==> config.mk <==
export PLATFORM = ihp-sg13g2
export DESIGN_NAME = bluetooth_uart_rx
export DESIGN_NICKNAME = d
export VERILOG_FILES = /design/src/rtl/bluetooth_uart_rx_pkg.sv /design/src/rtl/uart_baud_tick.sv /design/src/rtl/bluetooth_uart_rx.sv
export SDC_FILE = /design/constraint.sdc
export NUM_CORES = 1
export LEC_CHECK = 0
export BUFFER_PORTS_ARGS = -buffer_cell sg13g2_buf_2
export CAP_MARGIN = 20
export CELL_PAD_IN_SITES_DETAIL_PLACEMENT = 2
export CELL_PAD_IN_SITES_GLOBAL_PLACEMENT = 2
export CORE_MARGIN = 18
export CORE_UTILIZATION = 41
export CTS_CLUSTER_DIAMETER = 80
export CTS_CLUSTER_SIZE = 4
export DETAILED_ROUTE_END_ITERATION = 12
export PLACE_DENSITY = 0.93
export SLEW_MARGIN = 20
export SYNTH_ARGS = -nofsm -noshare
export SYNTH_HDL_FRONTEND = slang
export SYNTH_SLANG_ARGS = --single-unit
==> constraint.sdc <==
create_clock -name clk -period 1.6 [get_ports clk]
set_input_delay 0.32 -clock clk [delete_from_list [all_inputs] [get_ports clk]]
set_output_delay 0.32 -clock clk [all_outputs]
set_load 0.01 [all_outputs]
==> src/rtl/bluetooth_uart_rx_pkg.sv <==
// -----------------------------------------------------------------------------
// bluetooth_uart_rx_pkg
//  Shared definitions for the Bluetooth UART receiver:
//   - mode codes consumed by the control unit (MODO_OFF/LER/BT_ON/BT_RST)
//   - ASCII command letters (upper and lower case)
//   - receiver FSM state encoding
//   - decode_letter(): maps a received byte to {hit, mode code}
// -----------------------------------------------------------------------------
package bluetooth_uart_rx_pkg;

   localparam logic [2:0] MODO_OFF    = 3'b000;
   localparam logic [2:0] MODO_LER    = 3'b001;
   localparam logic [2:0] MODO_BT_ON  = 3'b010;
   localparam logic [2:0] MODO_BT_RST = 3'b011;

   localparam logic [7:0] ASC_D_UP = 8'h44;  // 'D'
   localparam logic [7:0] ASC_D_LO = 8'h64;  // 'd'
   localparam logic [7:0] ASC_L_UP = 8'h4C;  // 'L'
   localparam logic [7:0] ASC_L_LO = 8'h6C;  // 'l'
   localparam logic [7:0] ASC_B_UP = 8'h42;  // 'B'
   localparam logic [7:0] ASC_B_LO = 8'h62;  // 'b'
   localparam logic [7:0] ASC_R_UP = 8'h52;  // 'R'
   localparam logic [7:0] ASC_R_LO = 8'h72;  // 'r'

   typedef enum logic [2:0] {
      ST_IDLE,
      ST_START,
      ST_DATA,
      ST_PARITY,
      ST_STOP,
      ST_WAIT_HIGH
   } rx_state_t;

   typedef struct packed {
      logic       hit;
      logic [2:0] code;
   } decode_t;

   function automatic decode_t decode_letter(input logic [7:0] b);
      decode_t d;
      d.hit  = 1'b1;
      d.code = MODO_OFF;
      case (b)
         ASC_D_UP, ASC_D_LO: d.code = MODO_OFF;
         ASC_L_UP, ASC_L_LO: d.code = MODO_LER;
         ASC_B_UP, ASC_B_LO: d.code = MODO_BT_ON;
         ASC_R_UP, ASC_R_LO: d.code = MODO_BT_RST;
         default:            d.hit  = 1'b0;
      endcase
      return d;
   endfunction

endpackage

==> src/rtl/uart_baud_tick.sv <==
// -----------------------------------------------------------------------------
// uart_baud_tick
//  Oversampling tick generator. Counts 0..DIV-1 while enabled and emits a
//  one-cycle tick on DIV-1. Disabling clears the count, so every enable
//  starts a fresh period from 0.
// Ports:
//  clk     in  system clock
//  rst_n   in  asynchronous active-low reset
//  i_en    in  run the divider (low = hold at 0)
//  o_tick  out one-cycle pulse every DIV enabled cycles
// -----------------------------------------------------------------------------
module uart_baud_tick #(
   parameter int DIV = 325
) (
   input  logic clk,
   input  logic rst_n,
   input  logic i_en,
   output logic o_tick
);

   localparam int CW = (DIV > 1) ? $clog2(DIV) : 1;
   localparam logic [CW-1:0] LAST = CW'(DIV - 1);

   logic [CW-1:0] r_cnt;

   // NOTE: sequential state uses non-blocking (<=) so every flop samples
   // pre-edge values; blocking here would create order-dependent races.
   always_ff @(posedge clk or negedge rst_n) begin
      if (!rst_n) begin
         r_cnt <= '0;
      end else if (!i_en || r_cnt == LAST) begin
         r_cnt <= '0;
      end else begin
         r_cnt <= r_cnt + 1'b1;
      end
   end

   assign o_tick = i_en && (r_cnt == LAST);

endmodule

==> src/rtl/bluetooth_uart_rx.sv <==
// -----------------------------------------------------------------------------
// bluetooth_uart_rx
//  UART receiver (16x oversampling) for the Bluetooth module's TX line.
//  Recovers bytes and decodes command letters D/L/B/R (any case) into the
//  3-bit mode code for the control unit.
//  Optional feature macro: UART_RX_PARITY_EN adds an even-parity bit after
//  the data bits (8E1); undefined gives plain 8N1.
// Ports:
//  clk             in   system clock
//  rst_n           in   asynchronous active-low reset
//  rx_serial       in   raw UART line, idle high, asynchronous
//  habilita        in   receiver enable; low aborts the frame, FSM held IDLE
//  dado[7:0]       out  last correctly framed byte
//  dado_valido     out  1-cycle pulse, dado updated
//  erro_quadro     out  1-cycle pulse, bad stop (or parity), byte discarded
//  comando[2:0]    out  current mode code, held until next recognised letter
//  comando_valido  out  1-cycle pulse with dado_valido for recognised letters
// -----------------------------------------------------------------------------
module bluetooth_uart_rx
   import bluetooth_uart_rx_pkg::*;
#(
   parameter int CLK_HZ     = 50_000_000,
   parameter int BAUD       = 9600,
   parameter int OVERSAMPLE = 16
) (
   input  logic       clk,
   input  logic       rst_n,
   input  logic       rx_serial,
   input  logic       habilita,
   output logic [7:0] dado,
   output logic       dado_valido,
   output logic       erro_quadro,
   output logic [2:0] comando,
   output logic       comando_valido
);

   localparam int DIV = CLK_HZ / (BAUD * OVERSAMPLE);
   localparam int TCW = $clog2(OVERSAMPLE);
   localparam logic [TCW-1:0] TC_MID  = TCW'(OVERSAMPLE / 2 - 1);
   localparam logic [TCW-1:0] TC_LAST = TCW'(OVERSAMPLE - 1);

   rx_state_t      r_state, w_state_nxt;
   logic           r_rx_meta, r_rx_sync;
   logic [TCW-1:0] r_tc, w_tc_nxt;
   logic [2:0]     r_bit, w_bit_nxt;
   logic [7:0]     r_shift, w_shift_nxt;
   logic [7:0]     r_dado, w_dado_nxt;
   logic [2:0]     r_cmd, w_cmd_nxt;
   logic           r_dv, w_dv_nxt;
   logic           r_err, w_err_nxt;
   logic           r_cv, w_cv_nxt;
   logic           w_tick;
   logic           w_par_ok;
   decode_t        w_dec;

   // Divider runs only while a frame is in progress; dropping habilita
   // clears it in the same edge as the FSM returns to IDLE.
   uart_baud_tick #(.DIV(DIV)) u_tick (
      .clk    (clk),
      .rst_n  (rst_n),
      .i_en   ((r_state != ST_IDLE) && habilita),
      .o_tick (w_tick)
   );

`ifdef UART_RX_PARITY_EN
   logic r_par, w_par_nxt;
   // Even parity: data bits plus parity bit must XOR to zero.
   assign w_par_ok = ~(^{r_shift, r_par});
   always_ff @(posedge clk or negedge rst_n) begin
      if (!rst_n) r_par <= 1'b0;
      else        r_par <= w_par_nxt;
   end
`else
   assign w_par_ok = 1'b1;
`endif

   assign w_dec = decode_letter(r_shift);

   // Two-flop synchroniser resets to the idle (high) line level so reset
   // release never looks like a start bit.
   always_ff @(posedge clk or negedge rst_n) begin
      if (!rst_n) begin
         r_rx_meta <= 1'b1;
         r_rx_sync <= 1'b1;
      end else begin
         r_rx_meta <= rx_serial;
         r_rx_sync <= r_rx_meta;
      end
   end

   always_ff @(posedge clk or negedge rst_n) begin
      if (!rst_n) begin
         r_state <= ST_IDLE;
         r_tc    <= '0;
         r_bit   <= '0;
         r_shift <= '0;
         r_dado  <= 8'h00;
         r_cmd   <= MODO_OFF;
         r_dv    <= 1'b0;
         r_err   <= 1'b0;
         r_cv    <= 1'b0;
      end else begin
         r_state <= w_state_nxt;
         r_tc    <= w_tc_nxt;
         r_bit   <= w_bit_nxt;
         r_shift <= w_shift_nxt;
         r_dado  <= w_dado_nxt;
         r_cmd   <= w_cmd_nxt;
         r_dv    <= w_dv_nxt;
         r_err   <= w_err_nxt;
         r_cv    <= w_cv_nxt;
      end
   end

   always_comb begin
      // NOTE: every signal gets a default before the case, so no path can
      // leave one unassigned and infer a latch.
      w_state_nxt = r_state;
      w_tc_nxt    = r_tc;
      w_bit_nxt   = r_bit;
      w_shift_nxt = r_shift;
      w_dado_nxt  = r_dado;
      w_cmd_nxt   = r_cmd;
      w_dv_nxt    = 1'b0;
      w_err_nxt   = 1'b0;
      w_cv_nxt    = 1'b0;
`ifdef UART_RX_PARITY_EN
      w_par_nxt   = r_par;
`endif
      if (!habilita) begin
         w_state_nxt = ST_IDLE;
         w_tc_nxt    = '0;
         w_bit_nxt   = '0;
      end else begin
         case (r_state)
            ST_IDLE: begin
               if (!r_rx_sync) begin
                  w_state_nxt = ST_START;
                  w_tc_nxt    = '0;
                  w_bit_nxt   = '0;
               end
            end
            ST_START: begin
               // Re-check the line half a bit in to reject short glitches.
               if (w_tick) begin
                  if (r_tc == TC_MID) begin
                     w_tc_nxt    = '0;
                     w_state_nxt = r_rx_sync ? ST_IDLE : ST_DATA;
                  end else begin
                     w_tc_nxt = r_tc + 1'b1;
                  end
               end
            end
            ST_DATA: begin
               if (w_tick) begin
                  if (r_tc == TC_LAST) begin
                     w_tc_nxt    = '0;
                     w_shift_nxt = {r_rx_sync, r_shift[7:1]};
                     if (r_bit == 3'd7) begin
                        w_bit_nxt   = '0;
`ifdef UART_RX_PARITY_EN
                        w_state_nxt = ST_PARITY;
`else
                        w_state_nxt = ST_STOP;
`endif
                     end else begin
                        w_bit_nxt = r_bit + 3'd1;
                     end
                  end else begin
                     w_tc_nxt = r_tc + 1'b1;
                  end
               end
            end
`ifdef UART_RX_PARITY_EN
            ST_PARITY: begin
               if (w_tick) begin
                  if (r_tc == TC_LAST) begin
                     w_tc_nxt    = '0;
                     w_par_nxt   = r_rx_sync;
                     w_state_nxt = ST_STOP;
                  end else begin
                     w_tc_nxt = r_tc + 1'b1;
                  end
               end
            end
`endif
            ST_STOP: begin
               if (w_tick) begin
                  if (r_tc == TC_LAST) begin
                     w_tc_nxt = '0;
                     if (r_rx_sync && w_par_ok) begin
                        w_dado_nxt  = r_shift;
                        w_dv_nxt    = 1'b1;
                        w_state_nxt = ST_IDLE;
                        if (w_dec.hit) begin
                           w_cmd_nxt = w_dec.code;
                           w_cv_nxt  = 1'b1;
                        end
                     end else begin
                        // A low stop bit means break or stuck line: wait for
                        // it to return high before hunting for a start bit.
                        w_err_nxt   = 1'b1;
                        w_state_nxt = r_rx_sync ? ST_IDLE : ST_WAIT_HIGH;
                     end
                  end else begin
                     w_tc_nxt = r_tc + 1'b1;
                  end
               end
            end
            ST_WAIT_HIGH: begin
               if (r_rx_sync) w_state_nxt = ST_IDLE;
            end
            default: begin
               w_state_nxt = ST_IDLE;
               w_tc_nxt    = '0;
               w_bit_nxt   = '0;
            end
         endcase
      end
   end

   assign dado           = r_dado;
   assign dado_valido    = r_dv;
   assign erro_quadro    = r_err;
   assign comando        = r_cmd;
   assign comando_valido = r_cv;

endmodule

## Word level (Yosys, flattened, before mapping)

Cells that the tools add are included.

- Word-level logic and storage cells: 106
- Flip-flop bits (word level): 43
- Output and inout port bits: 14

- Add/sub/neg operators: 3
- Eq/ne operators: 28
- Reduce and logical (&&, ||, !) cells: 18
- Multiplexer cells: 45

Operator list:

| operator | count |
|---|---|
| == test 8 x 7 -> 1 bit, second input constant | 8 |
| 2-to-1 mux 3 bit | 16 |
| 2-to-1 mux 4 bit | 6 |
| != test 3 bit, second input constant | 6 |
| 2-to-1 mux 1 bit | 17 |
| case mux 4 bit (4 select lines) | 1 |
| case mux 3 bit (5 select lines) | 1 |
| != test 3 x 2 -> 1 bit, second input constant | 4 |
| AND reduction 4 bit | 3 |
| adder 9 x 1 -> 9 bit, second input constant | 1 |
| == test 3 bit, second input constant | 3 |
| == test 9 bit, second input constant | 1 |
| 2-to-1 mux 9 bit | 1 |
| case mux 3 bit (3 select lines) | 1 |
| AND reduction 9 bit | 1 |
| OR reduction 2 bit | 4 |
| OR reduction 8 bit | 1 |
| case mux 2 bit (3 select lines) | 1 |
| AND reduction 6 bit | 1 |
| AND reduction 5 bit | 1 |
| adder 4 x 1 -> 4 bit, second input constant | 1 |
| == test 4 x 3 -> 1 bit, second input constant | 1 |
| == test 4 bit, second input constant | 1 |
| != test 2 bit, second input constant | 2 |
| 10 further kinds | 11 |

## Depth between registers and ports, before layout

- Word-level depth: 9
- Depth in mapped cells: 8
- Gate-level depth less buffers: 6

## Modules after synthesis

Synthesis repeated with hierarchy kept, for this count alone.

- Cell total of the unflattened synthesis: 197
- Area total of the unflattened synthesis: 3743.1 sq um

Modules (own cells, without submodules):

| module | area an instance (sq um) | cells each | times used |
|---|---|---|---|
| bluetooth_uart_rx | 2892.1 | 150 | 1 |
| uart_baud_tick | 851.0 | 47 | 1 |

## Least setup slack after synthesis

No wires, ideal clock.

- Kind: input -> register
- Start point: in habilita
- End point: reg r_state[0]
- Library setup time: 119 ps
- Stages on the path: 7
- Arrival time: 1164 ps
- Path buffers: 1
- Required time: 1481 ps
- Setup slack: 317 ps
- Cell sequence: nand2b_1 -> nor2_1 -> or2_1 -> buf_2 -> a22oi_1 -> nand4_1 -> mux2_1

- Word-level cells in the longest chain between the ends: 4
- Elaborated cells on any way between the ends: 13
- Those cells by class: 9 x eq/ne; 1 x mux; 3 x reduce/logical

RTL lines:

| item | line | source |
|---|---|---|
| start: declaration | bluetooth_uart_rx.sv:29 | `input logic habilita,` |
| logical AND 1 bit | bluetooth_uart_rx.sv:61 | `.i_en ((r_state != ST_IDLE) && habilita),` |
| logical AND 1 bit | uart_baud_tick.sv:38 | `assign o_tick = i_en && (r_cnt == LAST);` |
| != test 3 x 2 -> 1 bit (no line) | - |  |
| AND reduction 9 bit (no line) | - |  |
| end signal: assignment | bluetooth_uart_rx.sv:103 | `r_state <= w_state_nxt;` |
| end: declaration | bluetooth_uart_rx.sv:42 | `rx_state_t r_state, w_state_nxt;` |

Several ways; a longest one is shown, not always the timed one.
A chain may end at the register's enable or synchronous reset.

## Final worst setup path

- Start point: reg u_tick.r_cnt[7]
- End point: reg r_dado[4], in the netlist dado[4]

- Word-level cells in the longest chain between the ends: 3

RTL lines:

| item | line | source |
|---|---|---|
| start: declaration | uart_baud_tick.sv:24 | `logic [CW-1:0] r_cnt;` |
| start signal: assignment | uart_baud_tick.sv:34 | `r_cnt <= r_cnt + 1'b1;` |
| == test 9 bit | uart_baud_tick.sv:38 |  |
| logical AND 1 bit | uart_baud_tick.sv:38 |  |
| AND reduction 5 bit (no line) | - |  |
| end signal: assignment | bluetooth_uart_rx.sv:107 | `r_dado <= w_dado_nxt;` |
| end: declaration | bluetooth_uart_rx.sv:47 | `logic [7:0] r_dado, w_dado_nxt;` |

Every way passes these cells.

==> run_results.csv <==
group,metric,value,unit
setup_path,slowest_delay,300,ps
synth,avgSynthCellArea,18.7,sq um
global_routing,overflow,0,
clocking,clkTransAtPathRegs,40,ps
die,tap_cells,0,
synth,synth.area.top_cells,"dfrbpq_1 (57%), mux2_1 (6.0%), o21ai_1 (4.8%)",
setup_path,end_kind,"flop",
pwr,ir_worst_vdd,3710,uV
clocking,clock_sinks,42,
min_path,hold_class,"input pin to flop",
sta,timing.slew.headroom,0.863,
drt,wl_metal4,89,microns
die,dieArea,0.0168,sq mm
setup_path,worstSetupStartpointType,"flop",
pwr,p_leak,296,nW
die,num_rows,24,
synth,synth_nets,197,
die,io_pins,18,
clocking,cts_inserted_buffers,9,
global_routing,grt_start_max_net_pins,9,
setup_path,crit_family,"simple AND/OR/NAND/NOR gates",
global_routing,grt_antenna_before_repair,0,
setup_path,worstPathArrival,1550,ps
sta,hold_viol,0,
status,status,"complete, no violations",
placed_design,dp_hpwl,4.79,mm
global_routing,grt_pass1_vias,1584,
synth,yosys.area.top_type,"dfrbpq_1",
sta,period_share,0.901,
sta,worstMarginPinSlew,342,ps
synth,synthCells,193,
drt,via_per_inst,6.23,
sta,clock_skew,5.70,ps
clocking,cts_tree,"done",
drt,num_vias,1445,
clocking,clk_latency,230,ps
drt,post_drt_wl_per_cell,27.3,microns
synth,yosys.area.top_type_share,0.571,
drt,first_pass_iters,4,
setup_path,cp_cell_sequence,"nand2b_1 > nor4_2 > nand4_1 > or3_1 > buf_1 > mux2_1",
drt,routed_wl,6.34,mm
pwr,powerDensity,608,mW/mm^2
clocking,cts.htree.levels,3,
setup_path,criticalPathCategory,"flop to flop",
global_routing,grt_pass1_wl,10.3,mm
drt,ant_nets,0,
synth,synth_ff_type,"dfrbpq_1",
sta,slew_violations,0,
setup_path,worstPathRequired,1710,ps
setup_path,path_buf_inv,1,
drt,top_layer,"Metal4",
synth,ys_ff_latch,42,
pwr,switching_share,0.213,
sta,totalNegativeSetupSlack,0,ps
pwr,clock_power_share,0.195,
synth,synth_area,0.00360,sq mm
drt,dr_wl_metal3,2.65,mm
clocking,root_buffer,"buf_4",
sta,setup_viol,0,
cells_and_area,syn_to_final_growth,8.61,%
cells_and_area,diodes,0,
placed_design,io_buffers,16,
synth,yosysUniqueCellTypes,31,
clocking,clock_path_buffers,2,
global_routing,grt_usage,0.0545,
synth,ys_warn_count,1,
setup_path,crit_fanout,6,
die,fp.coreArea,0.00845,sq mm
drt,wl_metal2,3.59,mm
die,start_util,0.426,
sta,fmax,693,MHz
drt,first_iter_violations,101,
pwr,seqPwrFrac,0.655,
die,die_w,130,microns
sta,rsz0062_at_grt,"false",
sta,drv_fanout,0,
cells_and_area,finish.utilization,0.463,
run,drv_cap,0,
pwr,internal-power,1.87,mW
cells_and_area,drive_above_1_share,0.138,
sta,period_minus_slack,1440,ps
synth,ys_seq_area_frac,0.571,
placed_design,routabilityCongestion,0.470,
pwr,p_sw,0.506,mW
cells_and_area,fin_nets,232,
die,dieHeight,130,microns
setup_path,critPathSlowestCell,"or3_1",
drt,drc_errors,0,
pwr,combPwrFrac,0.150,
-- power by group through the flow --
stage | Clock [mW] | Combinational, mW | Sequential [mW]
2_1_floorplan | 0 | 0.264 | 1.56
3_3_place_gp | 0 | 0.323 | 1.57
3_5_place_dp | 0 | 0.339 | 1.58
4_1_cts | 0.479 | 0.340 | 1.56
5_1_grt | 0.525 | 0.394 | 1.57
6_report | 0.464 | 0.357 | 1.56
-- cell type report --
cell class                 instances  area [sq um]
fill                             539          4540
sequential                        42          2060
multi-input combinational        127          1330
timing repair buffer              29           256
clock buffer                       9           131
inverter                          18          98.0
clock inverter                     6          32.7
tie                                1          7.26
-- through the flow --
step	instance area, sq um	total power, mW	setup slack [ps]	cells	hold WS, ps
finish	3910	2.38	158	232	195
floorplan	3600	1.82	317	193	184
global placement	3740	1.90	164	216	185
CTS	3900	2.38	115	231	188
detailed placement	3740	1.92	58.5	216	189
global route	3910	2.49	23.2	232	166
-- registers in the layout, indices dropped and copies added (netlist names), 2 cells and up --
| signal | cells |
|---|---|
| u_tick.r_cnt | 9 |
| dado | 8 |
| r_shift | 8 |
| r_tc | 4 |
| r_bit | 3 |
| r_state | 3 |
| comando | 2 |
-- metal layers --
metal | track usage | vias to the layer above
Metal5 | 0 | -
Metal4 | 0 | 0
Metal3 | 0.0843 | 16
Metal2 | 0.141 | 669
Metal1 | - | 760
-- layout by cell type (no fill, tap or decap), types with 2 or more instances in the layout --
master,n
dfrbpq_1,42
inv_1,24
nor2_1,19
o21ai_1,19
buf_2,17
nand2_1,15
mux2_1,12
buf_4,11
buf_1,10
nand2b_1,8
nor3_1,8
nand3_1,8
xnor2_1,7
a22oi_1,4
a21oi_1,4
xor2_1,3
nor4_1,3
a21o_1,2
and3_1,2
nand4_1,2
or3_1,2
or2_1,2
-- synthesized netlist by cell type (4+ instances only) --
cell,count
mux2_1,12
nand2b_1,8
a21oi_1,4
nand3_1,8
nand2_1,15
inv_1,18
o21ai_1,19
xnor2_1,7
a22oi_1,4
nor3_1,8
dfrbpq_1,42
nor2_1,19
-- cells by family after synthesis --
group	Yosys count	share of synthesized area
buffers and inverters	23	0.0574
AO/OA/AOI/OAI	30	0.0811
XOR/XNOR	10	0.0403
flip-flops	42	0.571
AND/OR/NAND/NOR	75	0.187
other	1	0.00202
multiplexers	12	0.0605
-- final timing paths --
path	from	to	slack (ps)	cells past startpoint
max reg2reg	u_tick.r_cnt[7]	dado[4]	160	6
max	u_tick.r_cnt[7]	dado[4]	160	6
min reg2reg	r_rx_meta	r_rx_sync	200	0
min in group asynchronous	rst_n	dado[1]	320	1
min	rx_serial	r_rx_meta	200	2
max in group asynchronous	rst_n	u_tick.r_cnt[4]	870	3
-- repair_timing --
action | in CTS | in global routing
hold buffers | 0 | 0
gates resized for setup | 0 | 0
setup buffers | 0 | 1
setup endpoints to repair | 0 | 3
hold endpoints to repair | 0 | 0
Note: power is estimated with default switching activity, not from simulation.
